## config.mk

```make
export PLATFORM = asap7
export DESIGN_NAME = mem_arbiter
export DESIGN_NICKNAME = d
export VERILOG_FILES = /design/src/rtl/arb_pkg.sv /design/src/rtl/arb_watchdog.sv /design/src/rtl/mem_arbiter.sv
export SDC_FILE = /design/constraint.sdc
export NUM_CORES = 1
export LEC_CHECK = 0
export BUFFER_PORTS_ARGS = -buffer_cell BUFx2_ASAP7_75t_R
export CAP_MARGIN = 10
export CORE_MARGIN = 1.5
export CORE_UTILIZATION = 36
export CORNER = TC
export DETAILED_ROUTE_END_ITERATION = 10
export PLACE_DENSITY = 0.65
export SETUP_SLACK_MARGIN = 10.0
export SKIP_CTS_REPAIR_TIMING = 1
export SYNTH_ARGS = -nofsm -noshare
export SYNTH_HDL_FRONTEND = slang
export SYNTH_SLANG_ARGS = --single-unit
```

## constraint.sdc

```tcl
# times in ps, capacitances in fF
create_clock -name clock -period 190 [get_ports clock]
set_input_delay 38 -clock clock [delete_from_list [all_inputs] [get_ports clock]]
set_output_delay 38 -clock clock [all_outputs]
set_load 1 [all_outputs]
```

## src/rtl/arb_pkg.sv

```systemverilog
// Shared types for the fetch/data memory arbiter: FSM state encoding and
// the served-port selector.
package arb_pkg;

    typedef enum logic [1:0] {
        IDLE  = 2'd0,
        DATA  = 2'd1,
        FETCH = 2'd2,
        DONE  = 2'd3
    } arb_state_e;

    typedef enum logic {
        SEL_D = 1'b0,
        SEL_I = 1'b1
    } port_sel_e;

endpackage

```

## src/rtl/arb_watchdog.sv

```systemverilog
// Wait-cycle counter for an outstanding memory access. Held clear while
// start is high; counts cycles with ready low. expired is raised in the
// wait cycle whose edge brings the count to TIMEOUT, so the FSM leaves on
// that same edge.
module arb_watchdog #(
    parameter int unsigned TIMEOUT = 255
) (
    input  logic clock,
    input  logic reset,
    input  logic start,
    input  logic ready,
    output logic expired
);

    localparam int unsigned CW = $clog2(TIMEOUT + 1);

    logic [CW-1:0] cnt_q, cnt_d;

    // Next count: clear on start, otherwise count unready cycles up to TIMEOUT.
    always_comb begin
        cnt_d = cnt_q;
        if (start) begin
            cnt_d = '0;
        end else if (!ready && (cnt_q != CW'(TIMEOUT))) begin
            cnt_d = cnt_q + 1'b1;
        end
    end

    // Counter register.
    always_ff @(posedge clock) begin
        if (reset) cnt_q <= '0;
        else       cnt_q <= cnt_d;
    end

    assign expired = !ready && (cnt_q == CW'(TIMEOUT - 1));

endmodule

```

## src/rtl/mem_arbiter.sv

```systemverilog
// Arbiter sharing one single-port memory between the instruction-fetch
// port and the data port. Data wins ties; each access runs
// IDLE -> DATA/FETCH -> DONE -> IDLE and pulses the served port's valid
// in DONE. Optional macro ARB_TIMEOUT_EN adds a wait-cycle watchdog that
// abandons a stuck access, returns zero read data and pulses err.
module mem_arbiter
    import arb_pkg::*;
#(
    parameter int unsigned XLEN    = 32,
    parameter int unsigned TIMEOUT = 255
) (
    input  logic            clock,
    input  logic            reset,
    input  logic            if_req,
    input  logic [XLEN-1:0] if_addr,
    output logic [XLEN-1:0] if_rdata,
    output logic            if_valid,
    output logic            if_stall,
    input  logic            d_load,
    input  logic            d_store,
    input  logic [XLEN-1:0] d_addr,
    input  logic [XLEN-1:0] d_wdata,
    output logic [XLEN-1:0] d_rdata,
    output logic            d_valid,
    output logic            d_stall,
    output logic            mem_req,
    output logic            mem_we,
    output logic [XLEN-1:0] mem_addr,
    output logic [XLEN-1:0] mem_wdata,
    input  logic            mem_ready,
    input  logic [XLEN-1:0] mem_rdata,
    output logic            err
);

    arb_state_e      state_q, state_d;
    port_sel_e       sel;
    logic            mem_req_q, mem_req_d;
    logic            mem_we_q, mem_we_d;
    logic [XLEN-1:0] mem_addr_q, mem_addr_d;
    logic [XLEN-1:0] mem_wdata_q, mem_wdata_d;
    logic [XLEN-1:0] if_rdata_q, if_rdata_d;
    logic [XLEN-1:0] d_rdata_q, d_rdata_d;
    logic            if_valid_q, if_valid_d;
    logic            d_valid_q, d_valid_d;
    logic            d_any;

    assign d_any = d_load | d_store;
    assign sel   = (state_q == FETCH) ? SEL_I : SEL_D;

`ifdef ARB_TIMEOUT_EN
    logic wd_expired;
    logic err_q, err_d;

    arb_watchdog #(
        .TIMEOUT (TIMEOUT)
    ) u_watchdog (
        .clock   (clock),
        .reset   (reset),
        .start   (state_q == IDLE),
        .ready   (mem_ready),
        .expired (wd_expired)
    );
`endif

    // Next-state and registered-output logic; everything holds by default.
    always_comb begin
        state_d     = state_q;
        mem_req_d   = mem_req_q;
        mem_we_d    = mem_we_q;
        mem_addr_d  = mem_addr_q;
        mem_wdata_d = mem_wdata_q;
        if_rdata_d  = if_rdata_q;
        d_rdata_d   = d_rdata_q;
        if_valid_d  = 1'b0;
        d_valid_d   = 1'b0;
`ifdef ARB_TIMEOUT_EN
        err_d       = 1'b0;
`endif
        unique case (state_q)
            IDLE: begin
                if (d_any) begin
                    mem_addr_d  = d_addr;
                    mem_wdata_d = d_wdata;
                    mem_we_d    = d_store;   // load+store together is a store
                    mem_req_d   = 1'b1;
                    state_d     = DATA;
                end else if (if_req) begin
                    mem_addr_d  = if_addr;
                    mem_we_d    = 1'b0;
                    mem_req_d   = 1'b1;
                    state_d     = FETCH;
                end
            end
            DATA, FETCH: begin
                if (mem_ready) begin
                    mem_req_d = 1'b0;
                    state_d   = DONE;
                    if (sel == SEL_I) begin
                        if_valid_d = 1'b1;
                        if_rdata_d = mem_rdata;
                    end else begin
                        d_valid_d = 1'b1;
                        if (!mem_we_q) d_rdata_d = mem_rdata;
                    end
                end
`ifdef ARB_TIMEOUT_EN
                else if (wd_expired) begin
                    mem_req_d = 1'b0;
                    state_d   = DONE;
                    err_d     = 1'b1;
                    if (sel == SEL_I) begin
                        if_valid_d = 1'b1;
                        if_rdata_d = '0;
                    end else begin
                        d_valid_d = 1'b1;
                        if (!mem_we_q) d_rdata_d = '0;
                    end
                end
`endif
            end
            DONE: begin
                state_d = IDLE;
            end
            default: begin
                state_d = IDLE;
            end
        endcase
    end

    // State and output registers; reset abandons any in-flight access.
    always_ff @(posedge clock) begin
        if (reset) begin
            state_q     <= IDLE;
            mem_req_q   <= 1'b0;
            mem_we_q    <= 1'b0;
            mem_addr_q  <= '0;
            mem_wdata_q <= '0;
            if_rdata_q  <= '0;
            d_rdata_q   <= '0;
            if_valid_q  <= 1'b0;
            d_valid_q   <= 1'b0;
        end else begin
            state_q     <= state_d;
            mem_req_q   <= mem_req_d;
            mem_we_q    <= mem_we_d;
            mem_addr_q  <= mem_addr_d;
            mem_wdata_q <= mem_wdata_d;
            if_rdata_q  <= if_rdata_d;
            d_rdata_q   <= d_rdata_d;
            if_valid_q  <= if_valid_d;
            d_valid_q   <= d_valid_d;
        end
    end

`ifdef ARB_TIMEOUT_EN
    // Timeout error pulse, aligned with the valid of the abandoned access.
    always_ff @(posedge clock) begin
        if (reset) err_q <= 1'b0;
        else       err_q <= err_d;
    end
    assign err = err_q;
`else
    logic unused_timeout;
    assign unused_timeout = (TIMEOUT != 0);
    assign err = 1'b0;
`endif

    assign mem_req   = mem_req_q;
    assign mem_we    = mem_we_q;
    assign mem_addr  = mem_addr_q;
    assign mem_wdata = mem_wdata_q;
    assign if_rdata  = if_rdata_q;
    assign d_rdata   = d_rdata_q;
    assign if_valid  = if_valid_q;
    assign d_valid   = d_valid_q;
    assign if_stall  = if_req & ~if_valid_q;
    assign d_stall   = d_any & ~d_valid_q;

endmodule

```

## asap7_excerpts/config.mk

```make
# Some lines of asap7/config.mk
# The design's config.mk overrides what is set with ?=.
export DONT_USE_CELLS          = *x1p*_ASAP7* *xp*_ASAP7*
export DONT_USE_CELLS          += SDF* ICG*
export PLACE_DENSITY ?= 0.60
export MIN_ROUTING_LAYER       ?= M2
export MIN_CLK_ROUTING_LAYER   ?= M4
export MAX_ROUTING_LAYER       ?= M7
```

## asap7_excerpts/tech.lef

```lef
# Some lines of asap7/lef/asap7_tech_1x_201209.lef
LAYER M1
  TYPE ROUTING ;
  DIRECTION VERTICAL ;
  PITCH 0.036 ;
  WIDTH 0.018 ;
END M1
LAYER M2
  TYPE ROUTING ;
  DIRECTION HORIZONTAL ;
  WIDTH 0.018 ;
  PITCH 0.045 0.036 ;
END M2
LAYER M3
  TYPE ROUTING ;
  DIRECTION VERTICAL ;
  PITCH 0.036 ;
  WIDTH 0.018 ;
END M3
LAYER M4
  TYPE ROUTING ;
  DIRECTION HORIZONTAL ;
  PITCH 0.048 ;
  WIDTH 0.024 ;
END M4
LAYER M5
  TYPE ROUTING ;
  DIRECTION VERTICAL ;
  PITCH 0.048 ;
  WIDTH 0.024 ;
END M5
LAYER M6
  TYPE ROUTING ;
  DIRECTION HORIZONTAL ;
  PITCH 0.064 ;
  WIDTH 0.032 ;
END M6
LAYER M7
  TYPE ROUTING ;
  DIRECTION VERTICAL ;
  PITCH 0.064 ;
  WIDTH 0.032 ;
  TYPE ROUTING ;
  DIRECTION VERTICAL ;
END M7
# Some lines of asap7/lef/asap7sc7p5t_28_R_1x_220121a.lef
SITE asap7sc7p5t
  CLASS CORE ;
  SIZE 0.054 BY 0.270 ;
END asap7sc7p5t
```

## asap7_excerpts/setRC.tcl

```tcl
# Some lines of asap7/setRC.tcl
# kohm/um and fF/um, for estimates until the routed wires are extracted.
set_layer_rc -layer M2 -resistance 4.62311E-02 -capacitance 1.84542E-01
set_layer_rc -layer M3 -resistance 3.63251E-02 -capacitance 1.53955E-01
set_layer_rc -layer M4 -resistance 2.03083E-02 -capacitance 1.89434E-01
set_layer_rc -layer M5 -resistance 1.93005E-02 -capacitance 1.71593E-01
set_layer_rc -layer M6 -resistance 1.18619E-02 -capacitance 1.76146E-01
set_layer_rc -layer M7 -resistance 1.25311E-02 -capacitance 1.47030E-01
set_wire_rc -signal -resistance 3.23151E-02 -capacitance 1.73323E-01
set_wire_rc -clock -resistance 5.13971E-02 -capacitance 1.44549E-01
```

## asap7_excerpts/cells.lib

```liberty
/* Parts of the Liberty data used for synthesis and timing (excerpt, values as in the source). It
   holds, for a selection of cell families, the type with the most total area after synthesis of the
   first run. Some cells of the worst setup path after synthesis of the first run are included.
   Delay tables are given for some arcs of that path, cut to the rows and columns near its slews and
   loads. The other tables are samples, cut to their first index points. All files have the units
   and conditions of the first. Everything else is left out. */
/* asap7/lib/NLDM/asap7sc7p5t_AO_RVT_TT_nldm_211120.lib.gz */
library (asap7sc7p5t_AO_RVT_TT_nldm_211120) {
  delay_model : table_lookup;
  capacitive_load_unit (1,ff);
  leakage_power_unit : "1pW";
  time_unit : "1ps";
  voltage_unit : "1V";
  nom_temperature : 25;
  nom_voltage : 0.7;
  operating_conditions (PVT_0P7V_25C) {
    process : 1;
    temperature : 25;
    voltage : 0.7;
  }
  cell (AO21x1_ASAP7_75t_R) {
    area : 0.08748;
    leakage_power () {
      value : 121.333;
    }
    pin (Y) {
      direction : output;
      function : "(A1 * A2) + (B)";
      max_capacitance : 46.08;
    }
    pin (A1) {
      direction : input;
      capacitance : 0.556025;
      rise_capacitance : 0.556025;
      fall_capacitance : 0.547479;
    }
    pin (A2) {
      direction : input;
      capacitance : 0.57002;
      rise_capacitance : 0.57002;
      fall_capacitance : 0.56961;
    }
    pin (B) {
      direction : input;
      capacitance : 0.570737;
      rise_capacitance : 0.56451;
      fall_capacitance : 0.570737;
    }
  }
}
/* asap7/lib/NLDM/asap7sc7p5t_INVBUF_RVT_TT_nldm_220122.lib.gz */
library (asap7sc7p5t_INVBUF_RVT_TT_nldm_211120) {
  lu_table_template (delay_template_7x7_x1) {
    variable_1 : input_net_transition;
    variable_2 : total_output_net_capacitance;
  }
  cell (BUFx2_ASAP7_75t_R) {
    area : 0.0729;
    pin (Y) {
      direction : output;
      function : "A";
      max_capacitance : 92.16;
      timing () {
        related_pin : "A";
        timing_sense : positive_unate;
        timing_type : combinational;
        cell_fall (delay_template_7x7_x1) {
          index_1 ("20, 40");
          index_2 ("2.88, 5.76");
          values ( \
            "26.8191, 32.0155", \
            "33.4216, 38.7057" \
          );
        }
      }
    }
    pin (A) {
      direction : input;
      capacitance : 0.534279;
      rise_capacitance : 0.534279;
      fall_capacitance : 0.53423;
    }
  }
  cell (INVx1_ASAP7_75t_R) {
    area : 0.04374;
    leakage_power () {
      value : 51.1588;
    }
    pin (Y) {
      direction : output;
      function : "!A";
      max_capacitance : 46.08;
      timing () {
        related_pin : "A";
        timing_sense : negative_unate;
        timing_type : combinational;
        cell_fall (delay_template_7x7_x1) {
          index_1 ("40, 80");
          index_2 ("2.88, 5.76, 11.52");
          values ( \
            "24.5832, 35.049, 53.655", \
            "33.1966, 47.1425, 68.0362" \
          );
        }
      }
    }
    pin (A) {
      direction : input;
      capacitance : 0.619928;
      rise_capacitance : 0.619928;
      fall_capacitance : 0.619647;
    }
  }
}
/* asap7/lib/NLDM/asap7sc7p5t_OA_RVT_TT_nldm_211120.lib.gz */
library (asap7sc7p5t_OA_RVT_TT_nldm_211120) {
  lu_table_template (delay_template_7x7_x1) {
    variable_1 : input_net_transition;
    variable_2 : total_output_net_capacitance;
  }
  cell (OA211x2_ASAP7_75t_R) {
    area : 0.11664;
    leakage_power () {
      value : 158.446;
    }
    pin (Y) {
      direction : output;
      function : "(A1 * B * C) + (A2 * B * C)";
      max_capacitance : 92.16;
      timing () {
        related_pin : "A2";
        timing_sense : positive_unate;
        timing_type : combinational;
        cell_fall (delay_template_7x7_x1) {
          index_1 ("20, 40, 80");
          index_2 ("1.44, 2.88");
          values ( \
            "35.7935, 39.7477", \
            "42.454, 46.3592", \
            "53.2941, 57.3994" \
          );
        }
      }
    }
    pin (A1) {
      direction : input;
      capacitance : 0.488092;
      rise_capacitance : 0.483123;
      fall_capacitance : 0.488092;
    }
    pin (A2) {
      direction : input;
      capacitance : 0.516908;
      rise_capacitance : 0.516651;
      fall_capacitance : 0.516908;
    }
    pin (B) {
      direction : input;
      capacitance : 0.393812;
      rise_capacitance : 0.393812;
      fall_capacitance : 0.387549;
    }
    pin (C) {
      direction : input;
      capacitance : 0.404454;
      rise_capacitance : 0.404454;
      fall_capacitance : 0.395856;
    }
  }
}
/* asap7/lib/NLDM/asap7sc7p5t_SEQ_RVT_TT_nldm_220123.lib */
library (asap7sc7p5t_SEQ_RVT_TT_nldm_220123) {
  lu_table_template (delay_template_7x7) {
    variable_1 : input_net_transition;
    variable_2 : total_output_net_capacitance;
  }
  power_lut_template (passive_power_template_7x1) {
    variable_1 : input_transition_time;
  }
  cell (DFFHQNx1_ASAP7_75t_R) {
    area : 0.2916;
    leakage_power () {
      value : 229.737;
    }
    pin (QN) {
      direction : output;
      function : "IQN";
      max_capacitance : 46.08;
      timing () {
        related_pin : "CLK";
        timing_sense : non_unate;
        timing_type : rising_edge;
        cell_rise (delay_template_7x7) {
          index_1 ("5, 10");
          index_2 ("1.44, 2.88, 5.76");
          values ( \
            "51.7585, 59.6949, 73.0025", \
            "53.4897, 61.4278, 74.7336" \
          );
        }
      }
    }
    pin (CLK) {
      direction : input;
      capacitance : 0.474736;
      rise_capacitance : 0.474467;
      fall_capacitance : 0.474736;
      internal_power () {
        when : "(!D * !QN)";
        fall_power (passive_power_template_7x1) {
          index_1 ("5, 10, 20");
          values ( \
            "0.573837, 0.570405, 0.564506" \
          );
        }
      }
    }
    pin (D) {
      direction : input;
      capacitance : 0.558822;
      rise_capacitance : 0.558822;
      fall_capacitance : 0.555706;
    }
    ff (IQN,IQNN) {
      clocked_on : "CLK";
      next_state : "!D";
    }
  }
}
/* asap7/lib/NLDM/asap7sc7p5t_SIMPLE_RVT_TT_nldm_211120.lib.gz */
library (asap7sc7p5t_SIMPLE_RVT_TT_nldm_211120) {
  lu_table_template (delay_template_7x7_x1) {
    variable_1 : input_net_transition;
    variable_2 : total_output_net_capacitance;
  }
  cell (OR3x1_ASAP7_75t_R) {
    area : 0.08748;
    pin (Y) {
      direction : output;
      function : "(A) + (B) + (C)";
      max_capacitance : 46.08;
      timing () {
        related_pin : "B";
        timing_sense : positive_unate;
        timing_type : combinational;
        cell_fall (delay_template_7x7_x1) {
          index_1 ("20, 40");
          index_2 ("1.44, 2.88");
          values ( \
            "34.5532, 40.4876", \
            "39.0772, 45.0603" \
          );
        }
      }
    }
    pin (A) {
      direction : input;
      capacitance : 0.591509;
      rise_capacitance : 0.591509;
      fall_capacitance : 0.589412;
    }
    pin (B) {
      direction : input;
      capacitance : 0.553062;
      rise_capacitance : 0.541743;
      fall_capacitance : 0.553062;
    }
    pin (C) {
      direction : input;
      capacitance : 0.553348;
      rise_capacitance : 0.540973;
      fall_capacitance : 0.553348;
    }
  }
}
```

-- After elaboration in Yosys (flattened, before gate mapping)
Cells that the tools add are included.
- register bits after elaboration: 134
- latch bits: 0
- RAM bits: 0
- memory bits (read-only): 0
- bits of input ports: 134
- output and inout bits: 135
- word-level logic and storage cells: 49
- memories: 0
- $add $sub $neg: 0
- $mul: 0
- divide/modulo/power cells: 0
- $lt $le $gt $ge: 0
- equality and inequality tests: 5
- shift-type cells: 0
- mux-type cells: 15
- bitwise gates (word level): 9
- reductions and logical operators: 11
- operators with widths (kind ; number):
    32-bit 2-to-1 mux ; 2
    1-bit 2-to-1 mux ; 8
    2-bit 2-to-1 mux ; 3
    1-bit inverter ; 6
    2-bit one-hot mux with 3 select lines ; 1
    2-bit AND reduction ; 3
    3-bit AND reduction ; 2
    2-bit == test (second input constant) ; 2
    4-bit AND reduction ; 1
    2-bit nonzero test ; 2
    3-bit != test (second input constant) ; 1
    3-bit OR reduction ; 1
    1-bit bitwise AND ; 2
    2-bit by 1-bit == test with 1-bit output (second input constant) ; 1
    2-bit logical NOT ; 1
    2-bit != test (second input constant) ; 1
    1-bit one-hot mux with 2 select lines ; 1
    2-bit OR reduction ; 1
    1-bit OR ; 1

-- Longest topological paths before layout
Gate-level depths: netlist of the first run.
- word-level depth: 4
- gate-level depth with buffers: 6
- mapped depth without buffers: 3

-- Worst setup path before layout of the first run
No wires, ideal clock.
- path type: reg2reg
- start: register state_q[0]
- end: register mem_wdata_q[0] (netlist: mem_wdata[0])
- library setup time: 6.8 ps
- arrival time: 202.0 ps
- required time: 183.2 ps
- setup slack: -18.7 ps
- stages on the path, launching flop included: 5
- buffers on the path: 1
- period minus slack after synthesis: 208.7 ps
- path through: DFFHQNx1 > INVx1 > OR3x1 > BUFx2 > OA211x2
- longest elaborated chain between the ends: 2
- ends and longest elaborated chain (element ; line ; source):
    start: declaration ; mem_arbiter.sv:35 ; arb_state_e state_q, state_d;
    start signal: assignment ; mem_arbiter.sv:143 ; state_q <= state_d;
    2-bit logical NOT ; mem_arbiter.sv:79 ; unique case (state_q)
    2-bit AND reduction (no source line) ; -- ;
    end signal: assignment ; mem_arbiter.sv:147 ; mem_wdata_q <= mem_wdata_d;
    end: declaration ; mem_arbiter.sv:40 ; logic [XLEN-1:0] mem_wdata_q, mem_wdata_d;
Every way passes these cells.
A chain may end at the register's enable or synchronous reset.

-- Worst setup path after layout of the first run
- start: register state_q[0]
- end: register if_rdata_q[30] (netlist: if_rdata[30])
- longest elaborated chain between the ends: 3
- elaborated cells on any way between the ends: 5
- those cells by class: 2 x eq/ne; 1 x mux; 2 x reduce/logical
- ends and longest elaborated chain (element ; line ; source):
    2-bit == test or 2-bit by 1-bit == test with 1-bit output (tied branches) ; mem_arbiter.sv:48, mem_arbiter.sv:79 ;
    1-bit 2-to-1 mux or 2-bit OR reduction (tied branches) ; mem_arbiter.sv:48, mem_arbiter.sv:79 ;
    3-bit AND reduction (no source line) (*) ; -- ;
    end signal: assignment ; mem_arbiter.sv:148 ; if_rdata_q <= if_rdata_d;
    end: declaration ; mem_arbiter.sv:41 ; logic [XLEN-1:0] if_rdata_q, if_rdata_d;
Every way passes the cells marked *; elsewhere a longest branch is shown, timed or not.

-- Use of the excerpt's cells after synthesis of the first run
- cells by type (cell ; number ; area of all instances (µm²)):
    DFFHQNx1 ; 134 ; 39.074
    OA211x2 ; 98 ; 11.431
    INVx1 ; 169 ; 7.392
    AO21x1 ; 67 ; 5.861
    BUFx2 ; 49 ; 3.572
    OR3x1 ; 34 ; 2.974
    other types (16) ; 166 ; 19.406
    all cells ; 717 ; 89.711

-- Cell delays on the worst setup path before layout of the first run
No wires, ideal clock.
- path type: reg2reg
- launch clock arrival: 0.0 ps
- arcs (cell ; timing arc ; transitions ; input transition (ps) ; fanout ; load (fF) ; arc delay (ps) ; output arrival (ps)):
    DFFHQNx1 ; CLK -> QN ; rise -> rise ; 0.0 ; 7 ; 4.13 ; 63.8 ; 63.8
    INVx1 ; A -> Y ; rise -> fall ; 47.4 ; 7 ; 3.61 ; 29.0 ; 92.7
    OR3x1 ; B -> Y ; fall -> fall ; 33.9 ; 5 ; 2.64 ; 42.6 ; 135.4
    BUFx2 ; A -> Y ; fall -> fall ; 24.8 ; 10 ; 5.17 ; 32.6 ; 168.0
    OA211x2 ; A2 -> Y ; fall -> fall ; 22.0 ; 1 ; 0.56 ; 34.0 ; 202.0
- arrival time: 202.0 ps
- required time: 183.2 ps
- setup slack: -18.7 ps

==> impl_metrics.csv, run 1 <==
group,metric,value,unit
route,drc,0,
route,vias,8100,
global_routing,grt.total_usage,8.204,%
logic_synthesis,synthTopCellsByArea,"DFFHQNx1, OA211x2, INVx1",
logic_synthesis,synth_cells,717,
placement,gp_congestion,0.5526,
setup_path,crit_arrival,305,ps
layout,multi_input_comb_area,37.44,um^2
setup_path,crit_path_start_kind,"flip-flop",
placement,io_buffers,267,
logic_synthesis,synth_ff_type,"DFFHQNx1",
status,violations,"negative setup slack",
layout,utilization,53.44,%
cts,cts_root_buffer,"BUFx4",
layout,final_layout_size_suffix_gt1_share,58.45,%
global_routing,first_global_vias,6877,
placement,dp.final_hpwl,1846,um
layout,regArea,39.10,um^2
logic_synthesis,synth_top_area_share,43.56,%
setup_path,cp_cell_sequence,"BUFx3 > NAND2x2 > NOR2x2 > BUFx3 > BUFx6f > OA211x2",
timing,rsz0062_at_grt,"yes",
logic_synthesis,netlist-cell-type-count,22,
timing,relSlewSlack,58.87,%
logic_synthesis,synth_largest_area_cell,"DFFHQNx1",
route,wl_per_cell,2.129,um
setup_path,critPathMaxFanout,7,
power_and_ir_drop,power_leakage,131.9,nW
layout,nFillCells,1255,
logic_synthesis,synth-seq-area-share,43.56,%
die,rows,58,
timing,fin_crit,229.9,ps
logic_synthesis,synth_area_per_cell,0.1251,um^2
global_routing,grt_max_degree,43,
timing,setup_violations,267,
die,start_util,36.33,%
setup_path,critPathRequiredTime,266,ps
route,vias_per_cell,6.532,
logic_synthesis,synthTopCellsByCount,"INVx1, DFFHQNx1, OA211x2",
route,wl,2640,um
cts,clkTransAtPathRegs,16,ps
setup_path,crit_top_cell,"BUFx3",
setup_path,end_kind,"flip-flop",
route,drtIter0Drc,168,
logic_synthesis,synthesis.nets,851,
logic_synthesis,syn_area,89.71,um^2
setup_path,worst_path_largest_cell_delay,70,ps
route,dr.pass1.iters,4,
timing,hold_viol_final,0,
setup_path,worstSetupPathType,"flip-flop to flip-flop",
cts,clk_latency,85,ps
timing,fmax,4349,MHz
timing,finalCritPeriodShare,121.0,%
timing,maxSlewViolCount,0,
cts,numCtsBuffers,17,
logic_synthesis,yosys_warnings,1,
die,fp.dieW,18.79,um
timing,fin_skew,8.421,ps
die,die_y,18.79,um
global_routing,grt_pass1_wl,3673,um
die,dieArea,352.9,um^2
setup_path,slowest_stage,"DFFHQNx2",
status,outcome,"finished with violations",
timing,hold_ws,3.347,ps
logic_synthesis,ys_ff_latch,134,
logic_synthesis,ys_async_sr_fraction,0,%
cts,h-tree-depth,4,
cts,cts_sinks,134,
cts,clock_path_buffers,2,
flow_run,cap_violations,0,
layout,finalNetCount,1245,
timing,worstMarginPinSlew,131.6,ps
die,coreArea,246.9,um^2
power_and_ir_drop,powerDensity,20270,mW/mm^2
cts,cts_tree,"built",
worst_hold_path,min_path_type,"input port to flip-flop",
layout,areaGrowthSynthToFinish,47.10,%
global_routing,overflow,0,
route,drtAntennaViolNets,0,
logic_synthesis,synth.most_common_cell,"INVx1",
layout,n_antenna_cell,0,
power_and_ir_drop,ir_worst_vdd,0.008548,V
timing,worst_slack,-39.92,ps
die,ioPinCount,269,
-- state kept, by name, indices dropped and copies added, names as in the netlist --
| name | count |
|---|---|
| mem_wdata | 32 |
| mem_req | 1 |
| state_q | 2 |
| if_valid | 1 |
| d_valid | 1 |
| mem_we | 1 |
| d_rdata | 32 |
| mem_addr | 32 |
| if_rdata | 32 |
-- layout make-up --
type	instances	area share, %
repair buffers	445	29.02
multi-input cells	343	28.37
clock buffers	27	4.364
clock inverters	5	0.3536
tie cells	1	0.03315
inverters	169	5.657
well taps	116	2.563
flip-flops and latches	134	29.63
-- stage by stage --
step	setup slack (ps)	std cells	total power, W	setup TNS, ps	instance area [um^2]
5_1_grt	-45.28	1240	0.002748	-7299	132.0
3_3_place_gp	-21.67	1068	0.001577	-2387	111.5
2_1_floorplan	-18.75	717	0.001388	-1758	90.00
6_report	-39.92	1240	0.002675	-5576	132.0
3_5_place_dp	-22.43	1068	0.001578	-2503	111.5
4_1_cts	-41.09	1100	0.002567	-5831	117.7
-- routing by layer --
layer	share of wire, %	vias to the layer above	GRT usage [%]	routed length [um]
M1	-	3208	-	-
M2	37	4157	17.76	969
M3	44	581	14.62	1173
M4	13	154	4.918	352
M5	5.5	0	3.386	144
M6	0	0	0	0
M7	0	-	0	0
-- path summary, 6_finish.rpt --
kind	start	end	slack [ps]	cells past startpoint
max reg2reg	state_q[0]	if_rdata[30]	-40	6
min reg2reg	d_rdata[8]	d_rdata[8]	58	1
min	if_addr[1]	mem_addr[1]	3	3
max	state_q[0]	if_rdata[30]	-40	6
-- critical path, delay by kind of cell (launching register included) --
family | cells | cell delay, ps
compound gates | 1 | 31
buf+inv | 3 | 71
flops | 1 | 70
simple gates | 2 | 46
-- kinds of logic after synthesis --
logic type	synth area share [%]
AOI/OAI and AO/OA	29.66
buffers and inverters	14.79
DFF	43.56
other	0.04876
and+or+nand+nor	11.95
-- report_power, final --
part           internal, W  switching [W]  total, W
clock             0.000646       0.000355   0.00100
sequential        0.000958      0.0000287  0.000987
combinational     0.000404       0.000284  0.000688
-- cell usage in the layout, fill, tap and decap left out, types with 4 or more instances in the layout --
master,count
BUFx3,211
INVx1,165
AND5x1,32
BUFx10,21
OA211x2,98
DFFHQNx1,132
OR3x1,34
BUFx24,4
BUFx6f,25
AND2x2,4
OA21x2,35
BUFx2,205
AO21x1,67
AOI211x1,32
OR2x2,32
Note: power is estimated with default switching activity, not from simulation.
==> run 2: changes to the inputs <==
--- a/config.mk
+++ b/config.mk
@@ -8,10 +8,10 @@
 export BUFFER_PORTS_ARGS = -buffer_cell BUFx2_ASAP7_75t_R
 export CAP_MARGIN = 10
 export CORE_MARGIN = 1.5
-export CORE_UTILIZATION = 36
+export CORE_UTILIZATION = 35
 export CORNER = TC
 export DETAILED_ROUTE_END_ITERATION = 10
-export PLACE_DENSITY = 0.65
+export PLACE_DENSITY = 0.63
 export SETUP_SLACK_MARGIN = 10.0
 export SKIP_CTS_REPAIR_TIMING = 1
 export SYNTH_ARGS = -nofsm -noshare
==> impl_metrics.csv, run 2 (same netlist as run 1, synthesis figures left out) <==
group,metric,value,unit
timing,hold_viol_final,0,
route,drtAntennaViolNets,0,
setup_path,critPathMaxFanout,12,
route,wl,2720,um
die,fp.dieW,19.01,um
power_and_ir_drop,powerDensity,19280,mW/mm^2
die,dieArea,361.3,um^2
timing,relSlewSlack,74.05,%
cts,numCtsBuffers,17,
die,rows,58,
worst_hold_path,min_path_type,"input port to flip-flop",
worst_hold_path,holdCritStartpoint,"d_wdata[21]",
flow_run,cap_violations,0,
global_routing,grt_max_degree,65,
route,wl_m4,341,um
route,m2Wirelength,1022,um
route,vias,8157,
layout,finalNetCount,1246,
layout,areaGrowthSynthToFinish,47.57,%
setup_path,worst_path_largest_cell_delay,63,ps
cts,clkTransAtPathRegs,15,ps
placement,gp_congestion,0.5351,
global_routing,grt_pass1_wl,3776,um
layout,final_layout_size_suffix_gt1_share,58.63,%
timing,fin_skew,4.360,ps
route,drc,0,
cts,clk_latency,82,ps
timing,rsz0062_at_grt,"yes",
setup_path,slowest_stage,"DFFHQNx2",
cts,clock_path_buffers,2,
cts,cts_tree,"built",
status,violations,"negative setup slack",
setup_path,critPathRequiredTime,265,ps
power_and_ir_drop,ir_worst_vdd,0.007888,V
global_routing,first_global_vias,6881,
placement,dp.final_hpwl,1830,um
setup_path,crit_arrival,306,ps
setup_path,crit_path_start_kind,"flip-flop",
route,vias_per_cell,6.578,
cts,cts_sinks,134,
setup_path,crit_top_cell,"OA211x2",
setup_path,worstSetupPathType,"flip-flop to flip-flop",
timing,maxSlewViolCount,0,
status,outcome,"finished with violations",
die,die_y,19.01,um
layout,layout_common_cells,"BUFx3, BUFx2, INVx1, DFFHQNx1, OA211x2",
layout,final_common_cell,"BUFx3",
setup_path,startpoint,"state_q[1]",
timing,finalCritPeriodShare,121.5,%
route,drtIter0Drc,157,
timing,hold_ws,5.025,ps
power_and_ir_drop,p_total,0.002552,W
layout,nFillCells,1365,
route,wl_per_cell,2.194,um
global_routing,grt.total_usage,8.136,%
timing,setup_violations,267,
setup_path,end_kind,"flip-flop",
layout,n_antenna_cell,0,
route,wl_m3,1215,um
die,start_util,35.84,%
die,ioPinCount,269,
power_and_ir_drop,power_leakage,134.1,nW
timing,fmax,4333,MHz
setup_path,cp_cell_sequence,"BUFx3 > OA211x2 > BUFx6f > OR2x2 > OA211x2",
timing,fin_crit,230.8,ps
route,dr.pass1.iters,4,
cts,h-tree-depth,4,
setup_path,worstReg2RegStart,"state_q[1]",
global_routing,overflow,0,
die,coreArea,250.3,um^2
timing,worstMarginPinSlew,83.05,ps
timing,worst_slack,-40.78,ps
placement,io_buffers,267,
cts,cts_root_buffer,"BUFx4",
==> run 2: layout make-up <==
class                           count  area, um^2  area share [%]
Tie cell                            1     0.04374         0.03304
Clock buffer                       23       4.418           3.337
Timing Repair Buffer              446       39.64           29.95
Inverter                          169       7.509           5.672
Sequential cell                   134       39.10           29.54
Tap cell                          116       3.383           2.555
Clock inverter                      8      0.7290          0.5507
Multi-Input combinational cell    343       37.56           28.37
==> run 2: metal layers <==
layer | track usage, % | part of all wire (%) | vias up
M7 | 0 | 0 | -
M6 | 0 | 0 | 0
M5 | 3.636 | 5.2 | 0
M4 | 4.890 | 13 | 159
M3 | 14.33 | 45 | 581
M2 | 17.51 | 38 | 4208
M1 | - | - | 3209
==> run 2: final timing paths <==
kind / to / slack, ps / cells after the start
setup / recovery: mem_wdata[24] / -41 / 5
hold / removal: mem_wdata[21] / 5 / 3
setup reg to reg: mem_wdata[24] / -41 / 5
hold reg to reg: d_rdata[22] / 58 / 1
==> run 2: stage by stage <==
stage          setup WS (ps)  util [%]  area (um^2)  std cells  TNS, ps
3_5_place_dp          -24.88     44.41        111.2       1066    -2784
2_1_floorplan         -18.75         -        90.00        717    -1758
3_3_place_gp          -22.81     44.41        111.2       1066    -2627
4_1_cts               -41.61     46.47        116.3       1097    -5578
5_1_grt               -46.21     52.89        132.4       1240    -7831
6_report              -40.78     52.89        132.4       1240    -5646
==> run 2: report_power, final <==
part           total (W)  switching, W  internal [W]
Clock           0.000851      0.000355      0.000496
Sequential      0.000987     0.0000283      0.000958
Combinational   0.000714      0.000291      0.000423
Total            0.00255      0.000675       0.00188
==> run 2: critical path, delay by kind of cell, from the launching register on <==
family                 cells  cell delay [ps]
and+or+nand+nor            1               24
DFF                        1               63
AOI/OAI and AO/OA          2               81
buffers and inverters      2               53
==> run 3: changes to the inputs <==
--- a/config.mk
+++ b/config.mk
@@ -11,6 +11,7 @@
 export CORE_UTILIZATION = 35
 export CORNER = TC
 export DETAILED_ROUTE_END_ITERATION = 10
+export HOLD_SLACK_MARGIN = 15.0
 export PLACE_DENSITY = 0.63
 export SETUP_SLACK_MARGIN = 10.0
 export SKIP_CTS_REPAIR_TIMING = 1
==> impl_metrics.csv, run 3 (same netlist as run 1, synthesis figures left out) <==
group,metric,value,unit
global_routing,grt_pass1_wl,3776,um
layout,final_layout_size_suffix_gt1_share,61.85,%
global_routing,grt_max_degree,65,
setup_path,critPathRequiredTime,265,ps
route,vias_per_cell,6.413,
setup_path,slowest_stage,"DFFHQNx2",
layout,final_cells,1335,
cts,numCtsBuffers,17,
layout,n_antenna_cell,0,
layout,final_common_cell,"BUFx2",
route,wl_m3,1285,um
status,violations,"negative setup slack",
die,dieArea,361.3,um^2
setup_path,end_kind,"flip-flop",
cts,clk_latency,83,ps
route,m2Wirelength,1057,um
placement,pre_cts_ws,-24.88,ps
route,drtAntennaViolNets,0,
layout,areaGrowthSynthToFinish,55.29,%
setup_path,worstSetupPathType,"flip-flop to flip-flop",
timing,finalCritPeriodShare,122.1,%
status,outcome,"finished with violations",
setup_path,cp.depth,5,
cts,cts_tree,"built",
die,rows,58,
global_routing,overflow,0,
timing,relSlewSlack,73.64,%
cts,clkTransAtPathRegs,16,ps
layout,nFillCells,1324,
timing,maxSlewViolCount,0,
die,die_y,19.01,um
setup_path,r2r_cells,5,
placement,io_buffers,267,
layout,finalNetCount,1341,
setup_path,cp_top_family,"compound AO/OA/AOI/OAI gates",
cts,clock_path_buffers,2,
setup_path,ff2ff_setup_slack,-42,ps
setup_path,worst-path-buf-inv,2,
die,start_util,35.84,%
route,wl_m4,325,um
die,fp.dieW,19.01,um
setup_path,crit_top_cell,"OA211x2",
route,vias,8562,
setup_path,crit_arrival,307,ps
placement,gp_congestion,0.5351,
layout,layout_common_cells,"BUFx2, BUFx3, INVx1, DFFHQNx1, OA211x2",
cts,h-tree-depth,4,
layout,final_area,139.3,um^2
route,drc,0,
global_routing,first_global_vias,6881,
die,ioPinCount,269,
timing,setup_violations,267,
worst_hold_path,min_path_type,"input port to flip-flop",
flow_run,cap_violations,0,
timing,rsz0062_at_grt,"yes",
timing,worstMarginPinSlew,84.35,ps
timing,worst_slack,-41.97,ps
timing,hold_viol_final,0,
timing,fmax,4311,MHz
route,drtIter0Drc,120,
route,wl,2813,um
setup_path,startpoint,"state_q[1]",
timing,fin_skew,4.402,ps
setup_path,worstReg2RegStart,"state_q[1]",
setup_path,worst_path_largest_cell_delay,63,ps
setup_path,crit_path_start_kind,"flip-flop",
route,dr.pass1.iters,4,
placement,postPlaceCellArea,111.2,um^2
power_and_ir_drop,ir_worst_vdd,0.008308,V
setup_path,rr_endpoint,"mem_wdata[7]",
global_routing,grt.total_usage,8.136,%
cts,cts_root_buffer,"BUFx4",
setup_path,cp_cell_sequence,"BUFx3 > OA211x2 > BUFx6f > OR2x2 > OA211x2",
setup_path,critPathMaxFanout,10,
die,coreArea,250.3,um^2
power_and_ir_drop,power_leakage,140.5,nW
timing,hold_ws,18.33,ps
cts,cts_sinks,134,
power_and_ir_drop,powerDensity,18610,mW/mm^2
route,wl_per_cell,2.107,um
placement,dp_cells,1066,
setup_path,crit_end,"mem_wdata[7]",
placement,dp.final_hpwl,1830,um
timing,fin_crit,232.0,ps
[run 3: cell count changes in the layout (fill, tap and decap cells not counted)]
cell,change
BUFx2,+95
[run 3: worst min-delay path by stage]
stage	startpoint	to	depth (start not counted)
3_5_place_dp	d_rdata[12]	d_rdata[12]	1
3_3_place_gp	d_rdata[26]	d_rdata[26]	1
4_1_cts	d_wdata[18]	mem_wdata[18]	2
5_1_grt	d_addr[25]	mem_addr[25]	4
2_1_floorplan	reset	d_rdata[0]	2
6_report	d_addr[28]	mem_addr[28]	4
[run 3: area by class of cell]
type / count / area [um^2] / share of cell area [%]
Timing Repair Buffer: 541 / 46.57 / 33.43
Sequential cell: 134 / 39.10 / 28.07
Multi-Input combinational cell: 343 / 37.56 / 26.96
Inverter: 169 / 7.509 / 5.390
Clock buffer: 23 / 4.418 / 3.171
Tap cell: 116 / 3.383 / 2.428
Clock inverter: 8 / 0.7290 / 0.5233
Tie cell: 1 / 0.04374 / 0.03140
[run 3: where the power goes]
part	total, W	internal, W	switching, W	leakage, nW
logic	0.000754	0.000451	0.000303	103
registers	0.000987	0.000958	0.0000285	30.2
clock network	0.000851	0.000496	0.000356	7.40
[run 3: worst reg2reg max path, delay by kind of cell (launching register included)]
family                 cells  stage delay, ps
AOI/OAI and AO/OA          2              82
buffers and inverters      2              53
DFF                        1              63
and+or+nand+nor            1              26
[run 3: layer usage]
layer / vias up / share of wire [%] / global-route usage [%]
M1: 3399 / - / -
M6: 0 / 0 / 0
M4: 156 / 12 / 4.890
M7: - / 0 / 0
M2: 4419 / 38 / 17.51
M3: 588 / 46 / 14.33
M5: 0 / 5.1 / 3.636
[run 3: through the flow]
step	util [%]	total power, W	TNS (ps)
5_1_grt	55.66	0.002667	-7849
3_3_place_gp	44.41	0.001574	-2627
3_5_place_dp	44.41	0.001576	-2784
4_1_cts	46.47	0.002414	-5578
2_1_floorplan	-	0.001388	-1758
6_report	55.66	0.002592	-5749
